$ cat config.mk
export PLATFORM = asap7
export DESIGN_NAME = mem_arbiter
export DESIGN_NICKNAME = d
export VERILOG_FILES = /design/src/rtl/mem_arbiter_pkg.sv /design/src/rtl/mem_arbiter_grant.sv /design/src/rtl/mem_arbiter.sv
export SDC_FILE = /design/constraint.sdc
export NUM_CORES = 1
export LEC_CHECK = 0
export ABC_AREA = 1
export BUFFER_PORTS_ARGS = -buffer_cell BUFx4_ASAP7_75t_R
export CAP_MARGIN = 25
export CORE_UTILIZATION = 50
export CORNER = TC
export DETAILED_ROUTE_END_ITERATION = 10
export HOLD_SLACK_MARGIN = 2.0
export PLACE_DENSITY = 0.8
export SETUP_SLACK_MARGIN = 2.0
export SLEW_MARGIN = 25
export SYNTH_ARGS = -nofsm -noshare
export SYNTH_HDL_FRONTEND = slang
export SYNTH_SLANG_ARGS = --single-unit
$ cat constraint.sdc
# times in ps, capacitances in fF
create_clock -name clk -period 530 [get_ports clk]
set_input_delay 26.5 -clock clk [delete_from_list [all_inputs] [get_ports clk]]
set_output_delay 26.5 -clock clk [all_outputs]
set_load 10 [all_outputs]
$ cat src/rtl/mem_arbiter_pkg.sv
// Shared types and constants for the two-port memory arbiter.
// Latency: n/a (declarations only).
// Backpressure: n/a.
package mem_arbiter_pkg;

  // Controller phases: wait for a request, strobe the memory, wait out read latency.
  typedef enum logic [1:0] {
    IDLE  = 2'd0,
    ISSUE = 2'd1,
    WAIT  = 2'd2
  } state_t;

  // Port indices; a grant is a single bit holding one of these.
  localparam logic PORT_CPU = 1'b0;
  localparam logic PORT_AUX = 1'b1;

  // Unregistered BRAM output: data valid the cycle after the strobe.
  localparam int RD_LATENCY_DEF = 1;

endpackage

$ cat src/rtl/mem_arbiter_grant.sv
// Grant selection between the 6502 core port (0) and the loader/debug port (1).
// Latency: combinational grant; pointer (when present) updates on acceptance.
// Backpressure: none; the caller qualifies the grant with its own idle state.
//
// Ports:
//   clk, reset            clock, async active-low reset (pointer only)
//   req0_valid/req1_valid request valids from both ports
//   accept                high in the cycle a request is taken
//   grant                 winning port index (PORT_CPU when nobody asks)
//
// Build option: MEM_ARBITER_RR_EN selects round-robin; otherwise port 0 has
// fixed priority and no pointer flop exists.
module mem_arbiter_grant
  import mem_arbiter_pkg::*;
(
  input  logic clk,
  input  logic reset,
  input  logic req0_valid,
  input  logic req1_valid,
  input  logic accept,
  output logic grant
);

`ifdef MEM_ARBITER_RR_EN
  logic last_grant;

  // Reset to the aux port so the core port wins the first contested cycle.
  always_ff @(posedge clk or negedge reset) begin
    if (!reset) begin
      last_grant <= PORT_AUX;
    end else if (accept) begin
      last_grant <= grant;
    end
  end

  always_comb begin
    grant = PORT_CPU;
    if (req0_valid && req1_valid) begin
      grant = ~last_grant;
    end else if (req1_valid) begin
      grant = PORT_AUX;
    end
  end
`else
  // Fixed priority needs no state; these inputs exist only for the RR build.
  logic unused_rr;
  assign unused_rr = ^{clk, reset, accept};

  always_comb begin
    grant = PORT_CPU;
    if (!req0_valid && req1_valid) begin
      grant = PORT_AUX;
    end
  end
`endif

endmodule

$ cat src/rtl/mem_arbiter.sv
// Two-requester controller in front of a single-port memory; one access at a time.
// Latency: write strobe 1 cycle after acceptance; read rsp RD_LATENCY+2 cycles after.
// Backpressure: reqN_ready low while a transaction is in flight; no rsp backpressure.
//
// Ports:
//   clk, reset                       clock, async active-low reset
//   reqN_valid/ready/we/addr/wdata   request handshake, N = 0 (core), 1 (loader)
//   rspN_valid                       one-cycle pulse, rsp_rdata holds port N read data
//   rsp_rdata                        registered read data shared by both ports
//   mem_rd_enable/mem_wr_enable      one-cycle memory strobes
//   mem_addr/mem_wr_data/mem_rd_data memory address and data
//
// Build option: MEM_ARBITER_RR_EN (round-robin grant, see mem_arbiter_grant).
module mem_arbiter
  import mem_arbiter_pkg::*;
#(
  parameter int DATA_WIDTH = 8,
  parameter int ADDR_WIDTH = 16,
  parameter int RD_LATENCY = RD_LATENCY_DEF
) (
  input  logic                  clk,
  input  logic                  reset,
  input  logic                  req0_valid,
  output logic                  req0_ready,
  input  logic                  req0_we,
  input  logic [ADDR_WIDTH-1:0] req0_addr,
  input  logic [DATA_WIDTH-1:0] req0_wdata,
  output logic                  rsp0_valid,
  input  logic                  req1_valid,
  output logic                  req1_ready,
  input  logic                  req1_we,
  input  logic [ADDR_WIDTH-1:0] req1_addr,
  input  logic [DATA_WIDTH-1:0] req1_wdata,
  output logic                  rsp1_valid,
  output logic [DATA_WIDTH-1:0] rsp_rdata,
  output logic                  mem_rd_enable,
  output logic                  mem_wr_enable,
  output logic [ADDR_WIDTH-1:0] mem_addr,
  output logic [DATA_WIDTH-1:0] mem_wr_data,
  input  logic [DATA_WIDTH-1:0] mem_rd_data
);

  localparam int CNT_W = (RD_LATENCY < 1) ? 1 : $clog2(RD_LATENCY + 1);

  generate
    if (RD_LATENCY < 1) begin : g_bad_latency
      $error("mem_arbiter: RD_LATENCY must be >= 1");
    end
  endgenerate

  state_t           state;
  logic [CNT_W-1:0] wait_cnt;
  logic             port_q;
  logic             we_q;
  logic             grant;
  logic             idle;
  logic             accept;

  // Ready is gated by reset directly so both readys read 0 while reset is held.
  assign idle       = (state == IDLE) && reset;
  assign req0_ready = idle && (grant == PORT_CPU);
  assign req1_ready = idle && (grant == PORT_AUX);
  assign accept     = (req0_ready && req0_valid) || (req1_ready && req1_valid);

  mem_arbiter_grant u_grant (
    .clk        (clk),
    .reset      (reset),
    .req0_valid (req0_valid),
    .req1_valid (req1_valid),
    .accept     (accept),
    .grant      (grant)
  );

  always_ff @(posedge clk or negedge reset) begin
    if (!reset) begin
      state         <= IDLE;
      wait_cnt      <= '0;
      port_q        <= PORT_CPU;
      we_q          <= 1'b0;
      mem_rd_enable <= 1'b0;
      mem_wr_enable <= 1'b0;
      mem_addr      <= '0;
      mem_wr_data   <= '0;
      rsp0_valid    <= 1'b0;
      rsp1_valid    <= 1'b0;
      rsp_rdata     <= '0;
    end else begin
      // Strobes and rsp pulses are single-cycle unless re-set below.
      mem_rd_enable <= 1'b0;
      mem_wr_enable <= 1'b0;
      rsp0_valid    <= 1'b0;
      rsp1_valid    <= 1'b0;
      case (state)
        IDLE: begin
          if (accept) begin
            state  <= ISSUE;
            port_q <= grant;
            // Strobes are registered here so they are high exactly in ISSUE.
            if (grant == PORT_AUX) begin
              mem_addr      <= req1_addr;
              mem_wr_data   <= req1_wdata;
              we_q          <= req1_we;
              mem_wr_enable <= req1_we;
              mem_rd_enable <= ~req1_we;
            end else begin
              mem_addr      <= req0_addr;
              mem_wr_data   <= req0_wdata;
              we_q          <= req0_we;
              mem_wr_enable <= req0_we;
              mem_rd_enable <= ~req0_we;
            end
          end
        end
        ISSUE: begin
          if (we_q) begin
            state <= IDLE;
          end else begin
            state    <= WAIT;
            wait_cnt <= CNT_W'(RD_LATENCY);
          end
        end
        WAIT: begin
          if (wait_cnt == CNT_W'(1)) begin
            state      <= IDLE;
            wait_cnt   <= '0;
            rsp_rdata  <= mem_rd_data;
            rsp0_valid <= (port_q == PORT_CPU);
            rsp1_valid <= (port_q == PORT_AUX);
          end else begin
            wait_cnt <= wait_cnt - CNT_W'(1);
          end
        end
        default: state <= IDLE;
      endcase
    end
  end

endmodule
$ cat asap7_excerpts/config.mk
# Excerpt of asap7/config.mk
# A value set with ?= is a default, which the design's own settings replace.
export DONT_USE_CELLS          = *x1p*_ASAP7* *xp*_ASAP7*
export DONT_USE_CELLS          += SDF* ICG*
export IO_PLACER_H             ?= M4
export IO_PLACER_V             ?= M5
export MIN_ROUTING_LAYER       ?= M2
export MIN_CLK_ROUTING_LAYER   ?= M4
export MAX_ROUTING_LAYER       ?= M7
$ cat asap7_excerpts/tech.lef
# Excerpt of asap7/lef/asap7_tech_1x_201209.lef
LAYER M2
  TYPE ROUTING ;
  DIRECTION HORIZONTAL ;
  WIDTH 0.018 ;
  PITCH 0.045 0.036 ;
END M2
LAYER M3
  TYPE ROUTING ;
  DIRECTION VERTICAL ;
  PITCH 0.036 ;
  WIDTH 0.018 ;
END M3
LAYER M4
  TYPE ROUTING ;
  DIRECTION HORIZONTAL ;
  PITCH 0.048 ;
  WIDTH 0.024 ;
END M4
LAYER M5
  TYPE ROUTING ;
  DIRECTION VERTICAL ;
  PITCH 0.048 ;
  WIDTH 0.024 ;
END M5
LAYER M6
  TYPE ROUTING ;
  DIRECTION HORIZONTAL ;
  PITCH 0.064 ;
  WIDTH 0.032 ;
END M6
LAYER M7
  TYPE ROUTING ;
  DIRECTION VERTICAL ;
  PITCH 0.064 ;
  WIDTH 0.032 ;
  TYPE ROUTING ;
  DIRECTION VERTICAL ;
END M7
# Excerpt of asap7/lef/asap7sc7p5t_28_R_1x_220121a.lef
SITE asap7sc7p5t
  CLASS CORE ;
  SIZE 0.054 BY 0.270 ;
END asap7sc7p5t
$ cat asap7_excerpts/setRC.tcl
# Excerpt of asap7/setRC.tcl
# kohm/um and fF/um, for estimates until the routed wires are extracted.
set_layer_rc -layer M2 -resistance 4.62311E-02 -capacitance 1.84542E-01
set_layer_rc -layer M3 -resistance 3.63251E-02 -capacitance 1.53955E-01
set_layer_rc -layer M4 -resistance 2.03083E-02 -capacitance 1.89434E-01
set_layer_rc -layer M5 -resistance 1.93005E-02 -capacitance 1.71593E-01
set_layer_rc -layer M6 -resistance 1.18619E-02 -capacitance 1.76146E-01
set_layer_rc -layer M7 -resistance 1.25311E-02 -capacitance 1.47030E-01
set_wire_rc -signal -resistance 3.23151E-02 -capacitance 1.73323E-01
set_wire_rc -clock -resistance 5.13971E-02 -capacitance 1.44549E-01
$ cat asap7_excerpts/cells.lib
/* Parts of the Liberty data used for synthesis and timing (excerpt, values as in the source). It
   holds, for a selection of cell families, the type with the most instances after synthesis of run
   1. Some cells of the worst setup path after layout of run 1 are included. Some of that path's
   arcs have their delay table, in full. The other tables are samples, cut to their first index
   points. All files have the units and conditions of the first. Other cells, attributes and tables
   are omitted. */
/* asap7/lib/NLDM/asap7sc7p5t_INVBUF_RVT_TT_nldm_220122.lib.gz */
library (asap7sc7p5t_INVBUF_RVT_TT_nldm_211120) {
  delay_model : table_lookup;
  capacitive_load_unit (1,ff);
  leakage_power_unit : "1pW";
  time_unit : "1ps";
  voltage_unit : "1V";
  nom_temperature : 25;
  nom_voltage : 0.7;
  operating_conditions (PVT_0P7V_25C) {
    process : 1;
    temperature : 25;
    voltage : 0.7;
  }
  cell (INVx1_ASAP7_75t_R) {
    area : 0.04374;
    leakage_power () {
      value : 51.1588;
    }
    pin (Y) {
      direction : output;
      function : "!A";
    }
    pin (A) {
      direction : input;
      capacitance : 0.619928;
      rise_capacitance : 0.619928;
      fall_capacitance : 0.619647;
    }
  }
}
/* asap7/lib/NLDM/asap7sc7p5t_OA_RVT_TT_nldm_211120.lib.gz */
library (asap7sc7p5t_OA_RVT_TT_nldm_211120) {
  cell (OAI21x1_ASAP7_75t_R) {
    area : 0.11664;
    leakage_power () {
      value : 140.085;
    }
    pin (Y) {
      direction : output;
      function : "(!A1 * !A2) + (!B)";
    }
    pin (A1) {
      direction : input;
      capacitance : 1.1124;
      rise_capacitance : 1.1124;
      fall_capacitance : 1.09705;
    }
    pin (A2) {
      direction : input;
      capacitance : 0.952497;
      rise_capacitance : 0.952497;
      fall_capacitance : 0.952422;
    }
    pin (B) {
      direction : input;
      capacitance : 1.25069;
      rise_capacitance : 1.24855;
      fall_capacitance : 1.25069;
    }
  }
}
/* asap7/lib/NLDM/asap7sc7p5t_SEQ_RVT_TT_nldm_220123.lib */
library (asap7sc7p5t_SEQ_RVT_TT_nldm_220123) {
  lu_table_template (delay_template_7x7) {
    variable_1 : input_net_transition;
    variable_2 : total_output_net_capacitance;
  }
  power_lut_template (passive_power_template_7x1) {
    variable_1 : input_transition_time;
  }
  cell (DFFASRHQNx1_ASAP7_75t_R) {
    area : 0.37908;
    leakage_power () {
      value : 288.555;
    }
    pin (QN) {
      direction : output;
      function : "IQN";
      timing () {
        related_pin : "CLK";
        timing_sense : non_unate;
        timing_type : rising_edge;
        cell_fall (delay_template_7x7) {
          index_1 ("5, 10, 20, 40, 80, 160, 320");
          index_2 ("0.72, 1.44, 2.88, 5.76, 11.52, 23.04, 46.08");
          values ( \
            "52.3163, 58.133, 67.2161, 80.6453, 102.26, 141.037, 216.121", \
            "54.0278, 59.8579, 68.9454, 82.3745, 103.994, 142.767, 217.848", \
            "57.3852, 63.2169, 72.3062, 85.7377, 107.359, 146.133, 221.215", \
            "63.0432, 68.8819, 77.9739, 91.4094, 113.046, 151.79, 226.828", \
            "71.2421, 77.1001, 86.1947, 99.6339, 121.274, 160.028, 235.072", \
            "82.509, 88.3227, 97.4044, 110.844, 132.466, 171.227, 246.26", \
            "97.6352, 103.419, 112.47, 125.896, 147.549, 186.348, 261.403" \
          );
        }
      }
    }
    pin (CLK) {
      direction : input;
      capacitance : 0.462899;
      rise_capacitance : 0.462899;
      fall_capacitance : 0.461096;
      internal_power () {
        when : "(!D * !RESETN * !SETN * !QN)";
        rise_power (passive_power_template_7x1) {
          index_1 ("5, 10");
          values ( \
            "0.267014, 0.264108" \
          );
        }
      }
    }
    pin (D) {
      direction : input;
      capacitance : 0.561679;
      rise_capacitance : 0.561679;
      fall_capacitance : 0.558755;
    }
    pin (RESETN) {
      direction : input;
      capacitance : 0.73979;
      rise_capacitance : 0.73979;
      fall_capacitance : 0.737324;
    }
    pin (SETN) {
      direction : input;
      capacitance : 1.07945;
      rise_capacitance : 1.07724;
      fall_capacitance : 1.07945;
    }
    ff (IQN,IQNN) {
      clear : "!SETN";
      clocked_on : "CLK";
      next_state : "!D";
      preset : "!RESETN";
    }
  }
}
/* asap7/lib/NLDM/asap7sc7p5t_SIMPLE_RVT_TT_nldm_211120.lib.gz */
library (asap7sc7p5t_SIMPLE_RVT_TT_nldm_211120) {
  lu_table_template (delay_template_7x7_x1) {
    variable_1 : input_net_transition;
    variable_2 : total_output_net_capacitance;
  }
  cell (NAND3x2_ASAP7_75t_R) {
    area : 0.2916;
    pin (Y) {
      direction : output;
      function : "(!A) + (!B) + (!C)";
      timing () {
        related_pin : "A";
        timing_sense : negative_unate;
        timing_type : combinational;
        cell_rise (delay_template_7x7_x1) {
          index_1 ("5, 10, 20, 40, 80, 160, 320");
          index_2 ("1.44, 2.88, 5.76, 11.52, 23.04, 46.08, 92.16");
          values ( \
            "10.0111, 13.2101, 19.2395, 30.9823, 53.9194, 99.8116, 191.5", \
            "11.6855, 14.8976, 20.9829, 32.7412, 55.7795, 101.688, 193.45", \
            "15.0663, 18.3944, 24.4955, 36.3726, 59.4762, 105.506, 197.161", \
            "19.9792, 24.3837, 31.6093, 43.3951, 66.7025, 112.613, 204.164", \
            "27.0679, 33.1407, 42.8769, 57.9245, 81.8119, 127.144, 219.245", \
            "37.7032, 45.8685, 59.0778, 79.4407, 110.022, 157.381, 248.88", \
            "54.1809, 64.9756, 82.8188, 109.901, 152.677, 215.081, 310.711" \
          );
        }
      }
    }
    pin (A) {
      direction : input;
      capacitance : 2.64384;
      rise_capacitance : 2.63564;
      fall_capacitance : 2.64384;
    }
    pin (B) {
      direction : input;
      capacitance : 2.58437;
      rise_capacitance : 2.58437;
      fall_capacitance : 2.48256;
    }
    pin (C) {
      direction : input;
      capacitance : 2.38467;
      rise_capacitance : 2.38467;
      fall_capacitance : 2.26772;
    }
  }
  cell (NOR2x1_ASAP7_75t_R) {
    area : 0.08748;
    pin (Y) {
      direction : output;
      function : "(!A * !B)";
      timing () {
        related_pin : "B";
        timing_sense : negative_unate;
        timing_type : combinational;
        cell_fall (delay_template_7x7_x1) {
          index_1 ("5, 10, 20, 40, 80, 160, 320");
          index_2 ("0.72, 1.44, 2.88, 5.76, 11.52, 23.04, 46.08");
          values ( \
            "7.43746, 9.9339, 14.7059, 24.0768, 42.7838, 80.1094, 154.764", \
            "9.06089, 11.5417, 16.4448, 25.7787, 44.5342, 81.8424, 156.466", \
            "11.6821, 14.8341, 19.867, 29.299, 48.0189, 85.2409, 159.968", \
            "15.2783, 19.5744, 26.2043, 36.3938, 55.0684, 92.5107, 166.811", \
            "20.1884, 25.9605, 35.1044, 48.7026, 69.7167, 107.044, 181.205", \
            "26.9752, 34.8514, 47.2917, 66.0905, 94.0984, 135.964, 210.14", \
            "36.3657, 47.0843, 63.6853, 89.4632, 127.108, 184.665, 268.804" \
          );
        }
      }
    }
    pin (A) {
      direction : input;
      capacitance : 1.00136;
      rise_capacitance : 0.963743;
      fall_capacitance : 1.00136;
    }
    pin (B) {
      direction : input;
      capacitance : 1.01718;
      rise_capacitance : 1.01718;
      fall_capacitance : 1.01471;
    }
  }
}
# The excerpt's cells in the synthesized netlist of run 1
[synth_cell_usage] cell_type="OAI21x1" n=101 area_um2=11.781
[synth_cell_usage] cell_type="INVx1" n=67 area_um2=2.931
[synth_cell_usage] cell_type="DFFASRHQNx1" n=41 area_um2=15.542
[synth_cell_usage] cell_type="NOR2x1" n=8 area_um2=0.700
[synth_cell_usage] cell_type="NAND3x2" n=1 area_um2=0.292
[synth_cell_usage] cell_type="types not in the excerpt (13)" n=54 area_um2=5.118
[synth_cell_usage] cell_type="all cells" n=272 area_um2=36.363

# Slew, load and delay along the final worst setup path of run 1
# Extracted parasitics: loads include the wires, and delays are computed at the effective capacitance, not at the whole load.
[layout_launch] path_type="register to output" launch_clock_arrival_ps=52.9
[layout_path_arcs] cell_type="DFFASRHQNx1" arc="CLK to QN" edge_in_out="rise to fall" input_wire_delay_ps=0.0 in_slew_ps=33.8 fanout=5 load_fF=5.63 arc_delay_ps=88.9
[layout_path_arcs] cell_type="NAND3x2" arc="A to Y" edge_in_out="fall to rise" input_wire_delay_ps=0.2 in_slew_ps=57.0 fanout=28 load_fF=31.47 arc_delay_ps=83.6
[layout_path_arcs] cell_type="NOR2x1" arc="B to Y" edge_in_out="rise to fall" input_wire_delay_ps=13.9 in_slew_ps=171.6 fanout=2 load_fF=1.33 arc_delay_ps=34.4
[layout_path_arcs] cell_type="BUFx4" arc="A to Y" edge_in_out="fall to fall" input_wire_delay_ps=0.1 in_slew_ps=39.0 fanout=1 load_fF=10.27 arc_delay_ps=46.0
[layout_path_end] arrival_time_ps=321.4 required_time_ps=503.5 setup_slack_ps=182.1

==> results of run 1 <==
-- power by group --
| part | internal [W] | switching (W) | total, W |
|---|---|---|---|
| logic | 0.000114 | 0.000256 | 0.000371 |
| registers | 0.000145 | 0.0000149 | 0.000160 |
| clock network | 0.0000178 | 0.0000278 | 0.0000456 |
| total | 0.000277 | 0.000299 | 0.000576 |
-- layout make-up --
| class | count | share of cell area (%) |
|---|---|---|
| well taps | 62 | 3.50 |
| repair buffers | 134 | 24.5 |
| multi-input cells | 146 | 31.3 |
| tie cells | 41 | 3.47 |
| inverters | 70 | 6.01 |
| clock buffers | 7 | 1.18 |
| flip-flops and latches | 41 | 30.1 |
-- state kept, by name, summed over array words and instances, names as in the netlist --
register	flops
mem_wr_data	8
state	2
mem_addr	16
port_q	1
we_q	1
mem_rd_enable	1
wait_cnt	1
rsp_rdata	8
mem_wr_enable	1
rsp1_valid	1
rsp0_valid	1
-- worst min-delay path, stage by stage --
cell and delay, ps:
BUFx4 22, INVx1 9, OAI21x1 8, OAI21x1 7
OAI21x1 8
-- cell usage in the layout (no fill, tap or decap) --
master       instances
NAND3x2              1
BUFx2               41
NOR2x1               8
AND3x1               2
TIEHIx1             41
BUFx4               99
BUFx8                1
AND2x2               1
NAND2x2              3
NAND2x1             27
OR3x1                1
AOI21x1              1
OAI21x1            101
INVx2                3
INVx1               67
DFFASRHQNx1         41
NOR2x2               1
-- worst paths after layout --
check,startpoint,to,slack [ps],cells after the start
min in group asynchronous,reset,mem_addr[0]$_DFFE_PN0P_,16,3
max in group asynchronous,reset,mem_addr[8]$_DFFE_PN0P_,481,3
worst max register to register,state[0]$_DFFE_PN0P_,port_q$_DFFE_PN0P_,266,3
worst min-delay path,req0_addr[15],mem_addr[15]$_DFFE_PN0P_,6,5
worst max-delay path,state[0]$_DFFE_PN0P_,req1_ready,182,3
worst min register to register,port_q$_DFFE_PN0P_,port_q$_DFFE_PN0P_,61,1
-- metrics by stage --
stage	hold slack, ps	cell area [µm²]
2_1_floorplan	5.34	38.1
3_3_place_gp	51.1	48.5
3_5_place_dp	51.1	48.5
4_1_cts	2.45	51.6
5_1_grt	2.75	51.7
6_report	5.56	51.7
-- layer usage --
layer / GRT usage, % / wire [µm]
M5: 4.78 / 60
M7: 0 / 0
M6: 0 / 0
M3: 18.2 / 370
M2: 16.4 / 236
M4: 3.42 / 73
-- kinds of logic after synthesis --
family | after synthesis
AO/OA/AOI/OAI | 102
buffers and inverters | 84
flip-flops | 41
other | 1
AND/OR/NAND/NOR | 44
-- repair_timing --
item | CTS | global route
resized for setup | 0 | 0
hold endpoints to repair | 74 | 4
hold buffers | 34 | 1
==> flow_results.org, run 1 <==
** CTS
- Clock tree synthesis inserted a total of 5 buffers.
- Clk sink count :: just over 40
- CTS tree :: done
- Max Buffers Root-to-Sink :: 2
- After clock tree synthesis, the clock-pin slew on the worst setup and hold paths is between 30 and 40 ps.
- Post-CTS timing repair inserted 0 buffers for setup.
- Clock root buffer :: BUFx2
- At the later pin of the worst-skew pair, clock insertion delay measures 53 ps.
- CTS built an H-tree with a depth of 2.

** Min path
- Path class of the lowest-slack min-delay path :: in -> reg

** Die
- During I/O placement, the number of pins put on the boundary was 100.
- Number of core rows :: 31
- Die width :: roughly 11 µm
- The initial utilization of the core area, before any placement, comes to about half.
- After floorplanning, the core was sized to cover roughly 71 µm².
- The die covers approximately 110 µm².
- Die Span Y :: approximately 11 µm

** STA
- Maximum clock frequency :: about 2.9 GHz
- Setup violations remaining at the end of the flow were counted as 0.
- Unrepaired setup endpoints after global routing :: no
- In the final timing run, aggregate negative setup slack is 0 ps.
- On the final layout, the worst clock skew is between 4 and 5 ps.
- The count of pins over their slew limit came to 0.
- Final min period :: 348 ps
- Final critical-path setup slack :: ~180 ps
- Fin crit share :: 65.6%
- The total count of hold-check failures in the final report is 0.
- For the pin with the worst max-slew slack, the measured transition is between 150 and 200 ps.
- Measured against its own limit, the worst slew margin works out to roughly 46%.

** Placement
- Routability congestion estimate :: ~0.52
- IO buf count :: 99
- Placed wire-length estimate :: ~560 µm
- Before CTS, the worst setup slack after placement is approximately 200 ps.
- Placed Instances :: approximately 460

** Power and ir drop
- Overall power after layout :: roughly 0.00058 W
- IR analysis of the VDD net gives a maximum drop of around 2.3 mV.
- Pwr Density :: 11,100 nW/µm²
- Summed over all cells, the static leakage comes to approximately 35 nW.

** Detailed routing
- After detailed routing, the number of remaining DRC violations is 0.
- Starting DRC count in detailed routing :: 51
- DRT antenna net count :: 0
- First-pass detailed-route iteration total :: 3
- Across all layers, the routed design uses around 2,800 vias.
- After detailed routing, the average wire length per cell comes to approximately 1.5 µm.
- Ratio of routed vias to standard cells :: 5.61
- The routed design has 741 µm of wire.

** Logic synthesis
- Count of state elements after synthesis :: a little over 40
- Fraction of the mapped netlist area in adder cells :: 0%
- Main flop type after synthesis :: DFFASRHQNx1
- Summing the sequential cell areas from Yosys gives around 43% of the chip area.
- After synthesis, the largest family of logic cells by area is compound AO/OA/AOI/OAI gates.
- Synthesized area divided by synthesized cell count :: 0.134 µm²
- For this run, the number of Yosys warnings is 1.
- Cell variety after synth :: 18
- Synth Instances :: about 270
- Of the total synthesized cell area, the portion taken by XOR and XNOR cells is 0%.
- Of the total synthesized cell area, the portion taken by AND, OR, NAND and NOR gates is between 10% and 20%.
- Yosys top cell by area :: DFFASRHQNx1
- Most numerous cell in the Yosys netlist :: OAI21x1
- Cell area after technology mapping :: between 30 and 40 µm²
- Summing the areas of all compound-gate instances in the mapped netlist gives between 30% and 40% of the synthesized area.
- Biggest area contributors in the synthesized netlist :: DFFASRHQNx1 (43%), OAI21x1 (32%), INVx1 (8.1%)
- Post-synth top area share :: 42.7%
- By count the netlist is led by OAI21x1 (101), INVx1 (67), DFFASRHQNx1 (41).
- Of all flip-flops after synthesis, the portion carrying an async set or reset was between 90% and 100%.

** Layout
- The net count of the finished layout is 501.
- Combined area of the multi-input logic cells :: 16.2 µm²
- Growth of design area from synthesis to finish :: 42.2%
- Once layout is complete, the utilization of the core stands at between 70% and 80%.
- Storage element area :: ~16 µm²
- In the final layout, the share of cells above drive strength 1 is between 30 and 40%.
- FILL cells :: between 300 and 400
- Non-filler cells, final :: 501
- 0 antenna diodes ended up in the layout.

** Worst setup path
- By startpoint and endpoint, the worst setup path is classified as reg -> out.
- Endpoint required time on the critical path :: 503 ps
- Worst path arrival time :: between 300 and 400 ps
- The largest individual stage delay along the critical path comes from the cell DFFASRHQNx1.
- Top Family by Delay on Critical Path :: simple AND/OR/NAND/NOR gates
- Maximum fanout along the worst path :: 28
- Number of buffers and inverters on the critical path :: 1
- Setup crit start kind :: register
- List of cells traversed by the critical path :: NAND3x2, NOR2x1, BUFx4
- For this run, the slowest stage of the critical path takes 89 ps.
- The worst setup path is captured at an output pin.

** Global routing
- Global route total overflow :: 0
- Wire length of the first global-routing pass :: approximately 1300 µm
- Maximum number of pins on one net before global-route repair :: 44
- Global routing used 8.72% of the available tracks.
- Number of global-route vias before repair :: just under 3,000

** Run
- The tool flagged a number of max-cap violations equal to 0.

** Outcome
- Outcome :: completed
Power figures use the tool's default switching activity.
==> run 2: changes to the inputs <==
==> constraint.sdc (replaced) <==
# times in ps, capacitances in fF
create_clock -name clk -period 355 [get_ports clk]
set_input_delay 17.75 -clock clk [delete_from_list [all_inputs] [get_ports clk]]
set_output_delay 17.75 -clock clk [all_outputs]
set_load 10 [all_outputs]
==> run 2 against run 1 <==
Net effect: utilization rose by 4.1 points; critical path depth unchanged; wire length is 7.6% higher; critical endpoint unchanged.
==> flow_results.org, run 2 (synthesis results as in run 1) <==
** Worst setup path
- STA puts the critical path data arrival time at 285 ps.
- Reg-to-reg endpoint :: mem_addr[10]$_DFFE_PN0P_
- Worst reg2reg startpoint :: state[0]$_DFFE_PN0P_
- Setup crit start kind :: register
- STA puts the critical path data required time at between 300 and 400 ps.
- Critical path class :: reg -> out
- For flop-to-flop paths, the worst setup slack is 93 ps.
- Element type at the critical path end :: output pin
- Of all nets on the critical path, the largest fanout is 17.
- R2R depth :: 4

** Global routing
- The first global-routing pass estimated 1360 µm of wire.
- In the global route stage, overall resource usage came out at approximately a tenth.
- Maximum number of pins on one net before global-route repair :: 29
- Global routing finished with a remaining overflow of 0.
- Number of global-route vias before repair :: between 3,000 and 4,000

** STA
- Setup Total Neg Slack :: 0 ps
- Final min period :: 303 ps
- Clock skew on the completed layout was measured at 5.07 ps.
- Final Hold Vio Count :: 0
- Final hold analysis gives a worst-case slack of 4.59 ps.
- The count of pins over their slew limit is 0.
- Slew HR :: 49.3%
- Fin crit share :: between 80% and 90%
- Worst Max-Slew Pin Slew :: 162 ps
- Setup violations remaining at the end of the flow were counted as 0.
- Setup repair after global routing left no endpoint under its margin.
- Maximum clock frequency :: between 3 and 4 GHz

** Layout
- The register with the most flip-flops in the layout has 16 of them.
- Finished Core Util :: 76.9%
- After filler insertion, the fill cell instance count of the layout stands at 364.
- Most frequent cells in the layout :: OAI21x1 (101), BUFx4 (99), BUFx2 (76)
- Most flops, register :: mem_addr
- Leading cell type in the layout, fill and taps excluded :: OAI21x1
- The post-route netlist has roughly 40% of its cells at a drive strength greater than 1.
- Relative to the synthesized area, the layout overhead comes to 50.2%.
- Inserted Diodes :: 0
- Non-filler cells, final :: 540
- Total Nets Final :: 540
- Regs by FF count :: mem_addr (16), mem_wr_data (8), rsp_rdata (8)

** Power and ir drop
- Sequential cells account for a little over a quarter of the total power.
- Net switching is approximately half of the power.
- Combinational logic is responsible for between 60% and 70% of the overall power.
- Pwr Density :: between 15,000 and 20,000 nW/µm²
- For this design the total switching power over the nets is about 0.00045 W.
- Internal power contribution :: 0.000421 W
- Largest vdd supply drop :: just under 4 mV
- Leak Pwr :: about 38 nW
- Portion of total power attributed to the clock network :: roughly 7.8%

** Detailed routing
- Wire segments on M3 add up to ~420 µm in the final route.
- Wire length on M2 :: about 230 µm
- Via count :: roughly 3,000
- Ratio of routed vias to standard cells :: approximately 5.6
- For this run, design rule violations remaining after detail routing come to 0.
- For this run, the detailed router's first-pass iteration total came to 4.
- The detailed router finished its first iteration with 22 violations.
- Dividing the detail-routed wire length by the instance count gives about 1.5 µm.
- Final Routed Wirelength :: approximately 800 µm
- Length of routed M4 wiring :: just over 70 µm
- In this run the remaining antenna-violating nets after routing total 0.

** Die
- Number of core rows :: 31
- The total area inside the core boundary comes to around 71 µm².
- Die Span Y :: about 11 µm
- Once the floorplan was initialized, standard cells occupied 51.2% of the core.
- Die width :: approximately 11 µm
- Pin placement for this block handled 100 I/O pins.
- Die area :: around 110 µm²

** CTS
- Clock root buffer :: BUFx2
- H-tree level count :: 2
- CTS tree :: done
- TritonCTS created 5 clock buffers.
- At the later pin of the worst-skew pair, clock insertion delay measures around 53 ps.
- The number of gates resized after CTS was 0.
- After clock tree synthesis, the clock-pin slew on the worst setup and hold paths is around 36 ps.
- Max Buffers Root-to-Sink :: 2
- Cts-stage hold buffer count :: 68
- Clk sink count :: a little over 40
- Once the clock tree was built, the setup fixing pass inserted 0 buffers.

** Min path
- Path class of the lowest-slack min-delay path :: in -> async

** Run
- Across the run, the number of max-cap violations was 0.

** Placement
- Placed Instances :: around 460
- Routability congestion estimate :: about 0.52
- Once detailed placement completed, the half-perimeter wirelength came to about 580 µm.
- IO buf count :: 99

** Outcome
- The flow ran to the end, and the final reports show no timing, DRC or antenna violations.
run 2: worst max-delay path, cell delays in order, from the launching register on:
cell and delay [ps]:
DFFASRHQNx1 90, NAND3x2 63, NOR2x1 29, BUFx4 44
run 2: layout make-up:
type / count / area [µm²] / share of cell area [%]
repair buffers: 173 / 15.6 / 28.5
well taps: 62 / 1.81 / 3.31
flip-flops and latches: 41 / 15.5 / 28.5
inverters: 70 / 3.11 / 5.69
multi-input cells: 146 / 16.2 / 29.6
tie cells: 41 / 1.79 / 3.28
clock buffers: 7 / 0.612 / 1.12
run 2: worst max-delay path by stage:
stage | startpoint | to | slack, ps | cells after the start
detailed placement | state[0]$_DFFE_PN0P_ | mem_wr_enable$_DFF_PN0_ | 102 | 4
CTS | state[0]$_DFFE_PN0P_ | req1_ready | 52 | 3
floorplan | state[0]$_DFFE_PN0P_ | req0_ready | 118 | 3
global route | state[0]$_DFFE_PN0P_ | req1_ready | 39 | 3
global placement | state[0]$_DFFE_PN0P_ | mem_addr[10]$_DFFE_PN0P_ | 107 | 4
finish | state[0]$_DFFE_PN0P_ | req1_ready | 52 | 3
run 2: layer usage:
metal / track usage [%] / part of all wire, % / vias to the layer above
M6: 0 / 0.50 / 2
M1: - / - / 1205
M3: 21.1 / 53 / 174
M7: 0 / 0 / -
M4: 3.27 / 8.9 / 77
M2: 17.2 / 29 / 1566
M5: 4.70 / 7.9 / 5
run 2: power by group through the flow:
| stage | Clock, W | Sequential, W | Combinational (W) |
|---|---|---|---|
| after floorplan | 0 | 0.000241 | 0.000420 |
| after global placement | 0 | 0.000242 | 0.000548 |
| after detailed placement | 0 | 0.000244 | 0.000552 |
| after CTS | 0.0000691 | 0.000239 | 0.000568 |
| after global routing | 0.0000731 | 0.000242 | 0.000586 |
| final | 0.0000680 | 0.000238 | 0.000565 |
run 2: metrics by stage:
| step | power [W] | instance area (µm²) | setup WS (ps) |
|---|---|---|---|
| after floorplan | 0.000661 | 38.1 | 118 |
| after global placement | 0.000790 | 48.9 | 107 |
| after detailed placement | 0.000796 | 48.9 | 102 |
| after CTS | 0.000876 | 54.5 | 51.8 |
| after global routing | 0.000901 | 54.6 | 38.7 |
| final | 0.000871 | 54.6 | 52.4 |
==> run 3: changes to the inputs <==
--- a/config.mk
+++ b/config.mk
@@ -13,6 +13,7 @@
 export DETAILED_ROUTE_END_ITERATION = 10
 export HOLD_SLACK_MARGIN = 2.0
 export PLACE_DENSITY = 0.8
+export REMOVE_ABC_BUFFERS = 1
 export SETUP_SLACK_MARGIN = 2.0
 export SLEW_MARGIN = 25
 export SYNTH_ARGS = -nofsm -noshare
==> run 3 against run 2 <==
Net effect: hold slack better by 6.2 ps; power increased by 2.3%; global-route usage about the same; clock power increased by 24%; count of clock-buffer cells in the layout unchanged; flip-flop and latch count is the same; via count increased by 2.7%; worst setup slack better by 2.3 ps; non-clock buffer count grew 18; wire length is 1.3% higher; final area up 2.9%; critical path depth is the same; largest power group unchanged.
==> flow_results.org, run 3 (synthesis results as in run 1) <==
** STA
- The worst pin sits at a relative slew slack of approximately half.
- Setup Total Neg Slack :: 0 ps
- Unrepaired setup endpoints after global routing :: no
- Subtracting the final worst setup slack from the clock period gives around 300 ps.
- Maximum clock frequency :: approximately 3.3 GHz
- Max-slew violation count :: 0
- Clock tree skew after final layout :: around 7 ps
- Final Hold Vio Count :: 0
- Final setup vio count :: 0
- Fin crit share :: about 85%
- Worst Max-Slew Pin Slew :: 165 ps

** Die
- Boundary pin count :: 100
- The floorplan step set the die width to roughly 11 µm.
- Initial core utilization :: 51.2%
- Die area :: roughly 110 µm²
- The total area inside the core boundary comes to 71.0 µm².
- Row generation in the floorplan step produced 31 rows.
- Die Span Y :: 10.5 µm

** Worst setup path
- The signal on the critical path passes through NAND3x2, NOR2x1, BUFx4.
- Largest incremental delay on the critical path :: about 90 ps
- Critical path class :: reg -> out
- The worst register-to-register path begins at state[0]$_DFFE_PN0P_.
- Data arrives at the worst endpoint at between 200 and 300 ps.
- Among cell families on the critical path, the largest total delay comes from flip-flops.
- On the critical path, the stage with the largest delay is an instance of DFFASRHQNx1.
- STA classifies the critical path endpoint as an output pin.
- The number of buffers and inverters on the critical path is 1.
- First element of the critical path :: state[0]$_DFFE_PN0P_
- Along the worst path, the maximum fanout reaches 16.
- The worst setup path is launched from a register.
- Setup slack on the worst reg-to-reg path comes out at about 94 ps.
- Endpoint required time on the critical path :: ~340 ps

** Power and ir drop
- Of the total power, the share spent switching nets is about half.
- Internal power contribution :: around 0.00044 W
- Portion of total power attributed to the clock network :: 9.5%
- Pwr Density :: approximately 16,000 nW/µm²
- Leak Pwr :: approximately 40 nW
- Net switching power :: 0.000455 W
- Registers are responsible for 26.7% of the overall power.
- Comb power frac :: approximately 64%
- Largest vdd supply drop :: roughly 4.6 mV

** CTS
- The number of gates resized after CTS was 0.
- The clock passes through at most 2 buffers.
- The H-tree generated during clock tree synthesis spans 2 levels.
- Clock-pin slew was measured on the worst setup and hold paths at between 40 and 50 ps.
- Number of buffers inserted by post-CTS setup repair :: 0
- The clock reaches the later pin of the worst-skew pair after approximately 56 ps.
- TritonCTS built the clock tree.
- TritonCTS buffer count :: 5
- Clk sink count :: 41
- Clock root buffer :: BUFx2

** Detailed routing
- After detailed routing, the number of vias per cell comes to approximately 5.6.
- DRT antenna net count :: 0
- Wires add up to slightly above 800 µm.
- The detailed router placed between 3,000 and 4,000 vias in this run.
- Starting DRC count in detailed routing :: 33
- After detailed routing, the number of remaining DRC violations is 0.
- First-pass detailed-route iteration total :: 3
- WL/cell :: between 1 and 1.5 µm

** Layout
- Growth of design area from synthesis to finish :: 54.4%
- More flip-flops sit in one register than any other, and that register is mem_addr.
- The library cells used most frequently in the layout, excluding fill and tap cells, are OAI21x1 (101), BUFx4 (99), BUFx2 (93).
- Max reg flops :: 16
- Design Area, Final :: roughly 56 µm²
- FILL cells :: ~330
- Regs by FF count :: mem_addr (16), mem_wr_data (8), rsp_rdata (8)
- Fraction of layout cells with a size suffix above 1 :: 41.9%
- For this run, the post-layout net count is 558.
- The multi-input combinational cells in the finished layout cover a total of approximately 16 µm².
- Leading cell type in the layout, fill and taps excluded :: OAI21x1
- For this run, the number of standard cells in the final layout without fillers is about 560.
- Storage element area :: between 15 and 20 µm²
- Inserted Diodes :: 0

** Placement
- Placed wire-length estimate :: about 570 µm
- Dpl cell area :: 48.9 µm²
- The number of placed instances, taps included, is 463.
- Buffers placed on the I/O ports in this run total 99.
- Routability congestion estimate :: roughly 0.53

** Min path
- The min-delay analysis places its worst path in the category in -> reg.
- The startpoint identified for the worst hold timing path is req0_addr[5].

** Global routing
- The total overflow left after global routing is 0.
- Number of global-route vias before repair :: a little over 3,000
- The first global-routing pass estimated 1370 µm of wire.
- Total track usage :: 9.46%
- Entering global routing, the biggest net connects 42 pins.

** Run
- Max-cap violations in this run came to 0.

** Outcome
- Outcome :: completed
run 3: tightest hold or removal path, delay by kind of cell:
kind	cells	cell delay (ps)
AOI/OAI and AO/OA	3	22
buffers and inverters	3	47
run 3: worst paths after layout:
kind	cells past startpoint	end
setup reg to reg	4	mem_addr[14]$_DFFE_PN0P_
max in group asynchronous	3	mem_addr[13]$_DFFE_PN0P_
hold / removal	6	mem_addr[5]$_DFFE_PN0P_
min in group asynchronous	3	rsp_rdata[7]$_DFFE_PN0P_
setup / recovery	3	req1_ready
hold reg to reg	1	port_q$_DFFE_PN0P_
run 3: what timing repair did:
action                                  CTS  global route
endpoints found under the setup margin    0             0
hold endpoints to repair                 35            10
hold buffers                             80             8
run 3: layout make-up:
type                    instances  share of cell area (%)
well taps                      62                    3.22
flip-flops and latches         41                    27.7
clock inverters                 1                   0.156
clock buffers                   7                    1.38
inverters                      70                    5.53
repair buffers                191                    30.0
multi-input cells             146                    28.8
tie cells                      41                    3.19
run 3: per-layer routing:
| layer | wire [µm] | part of all wire [%] | track usage, % |
|---|---|---|---|
| M2 | 244 | 30 | 18.1 |
| M3 | 413 | 51 | 19.5 |
| M4 | 111 | 14 | 5.84 |
| M5 | 38 | 4.7 | 2.87 |
| M6 | 0 | 0 | 0 |
| M7 | 0 | 0 | 0 |
run 3: stage by stage:
step                total power [W]  hold WS, ps  util (%)  setup WS (ps)
floorplan                  0.000647        -3.41         -           65.9
global placement           0.000793         50.2      68.9           99.8
detailed placement         0.000796         50.3      68.9           96.5
CTS                        0.000894         2.08      78.3           54.8
global route               0.000919         7.47      79.1           40.2
finish                     0.000891         10.8      79.1           54.7
run 3: power groups by stage:
stage | sequential [W] | clock, W | combinational [W]
after global routing | 0.000240 | 0.0000892 | 0.000590
after CTS | 0.000238 | 0.0000854 | 0.000571
final | 0.000238 | 0.0000845 | 0.000569
after floorplan | 0.000241 | 0 | 0.000406
after detailed placement | 0.000243 | 0 | 0.000553
after global placement | 0.000242 | 0 | 0.000550
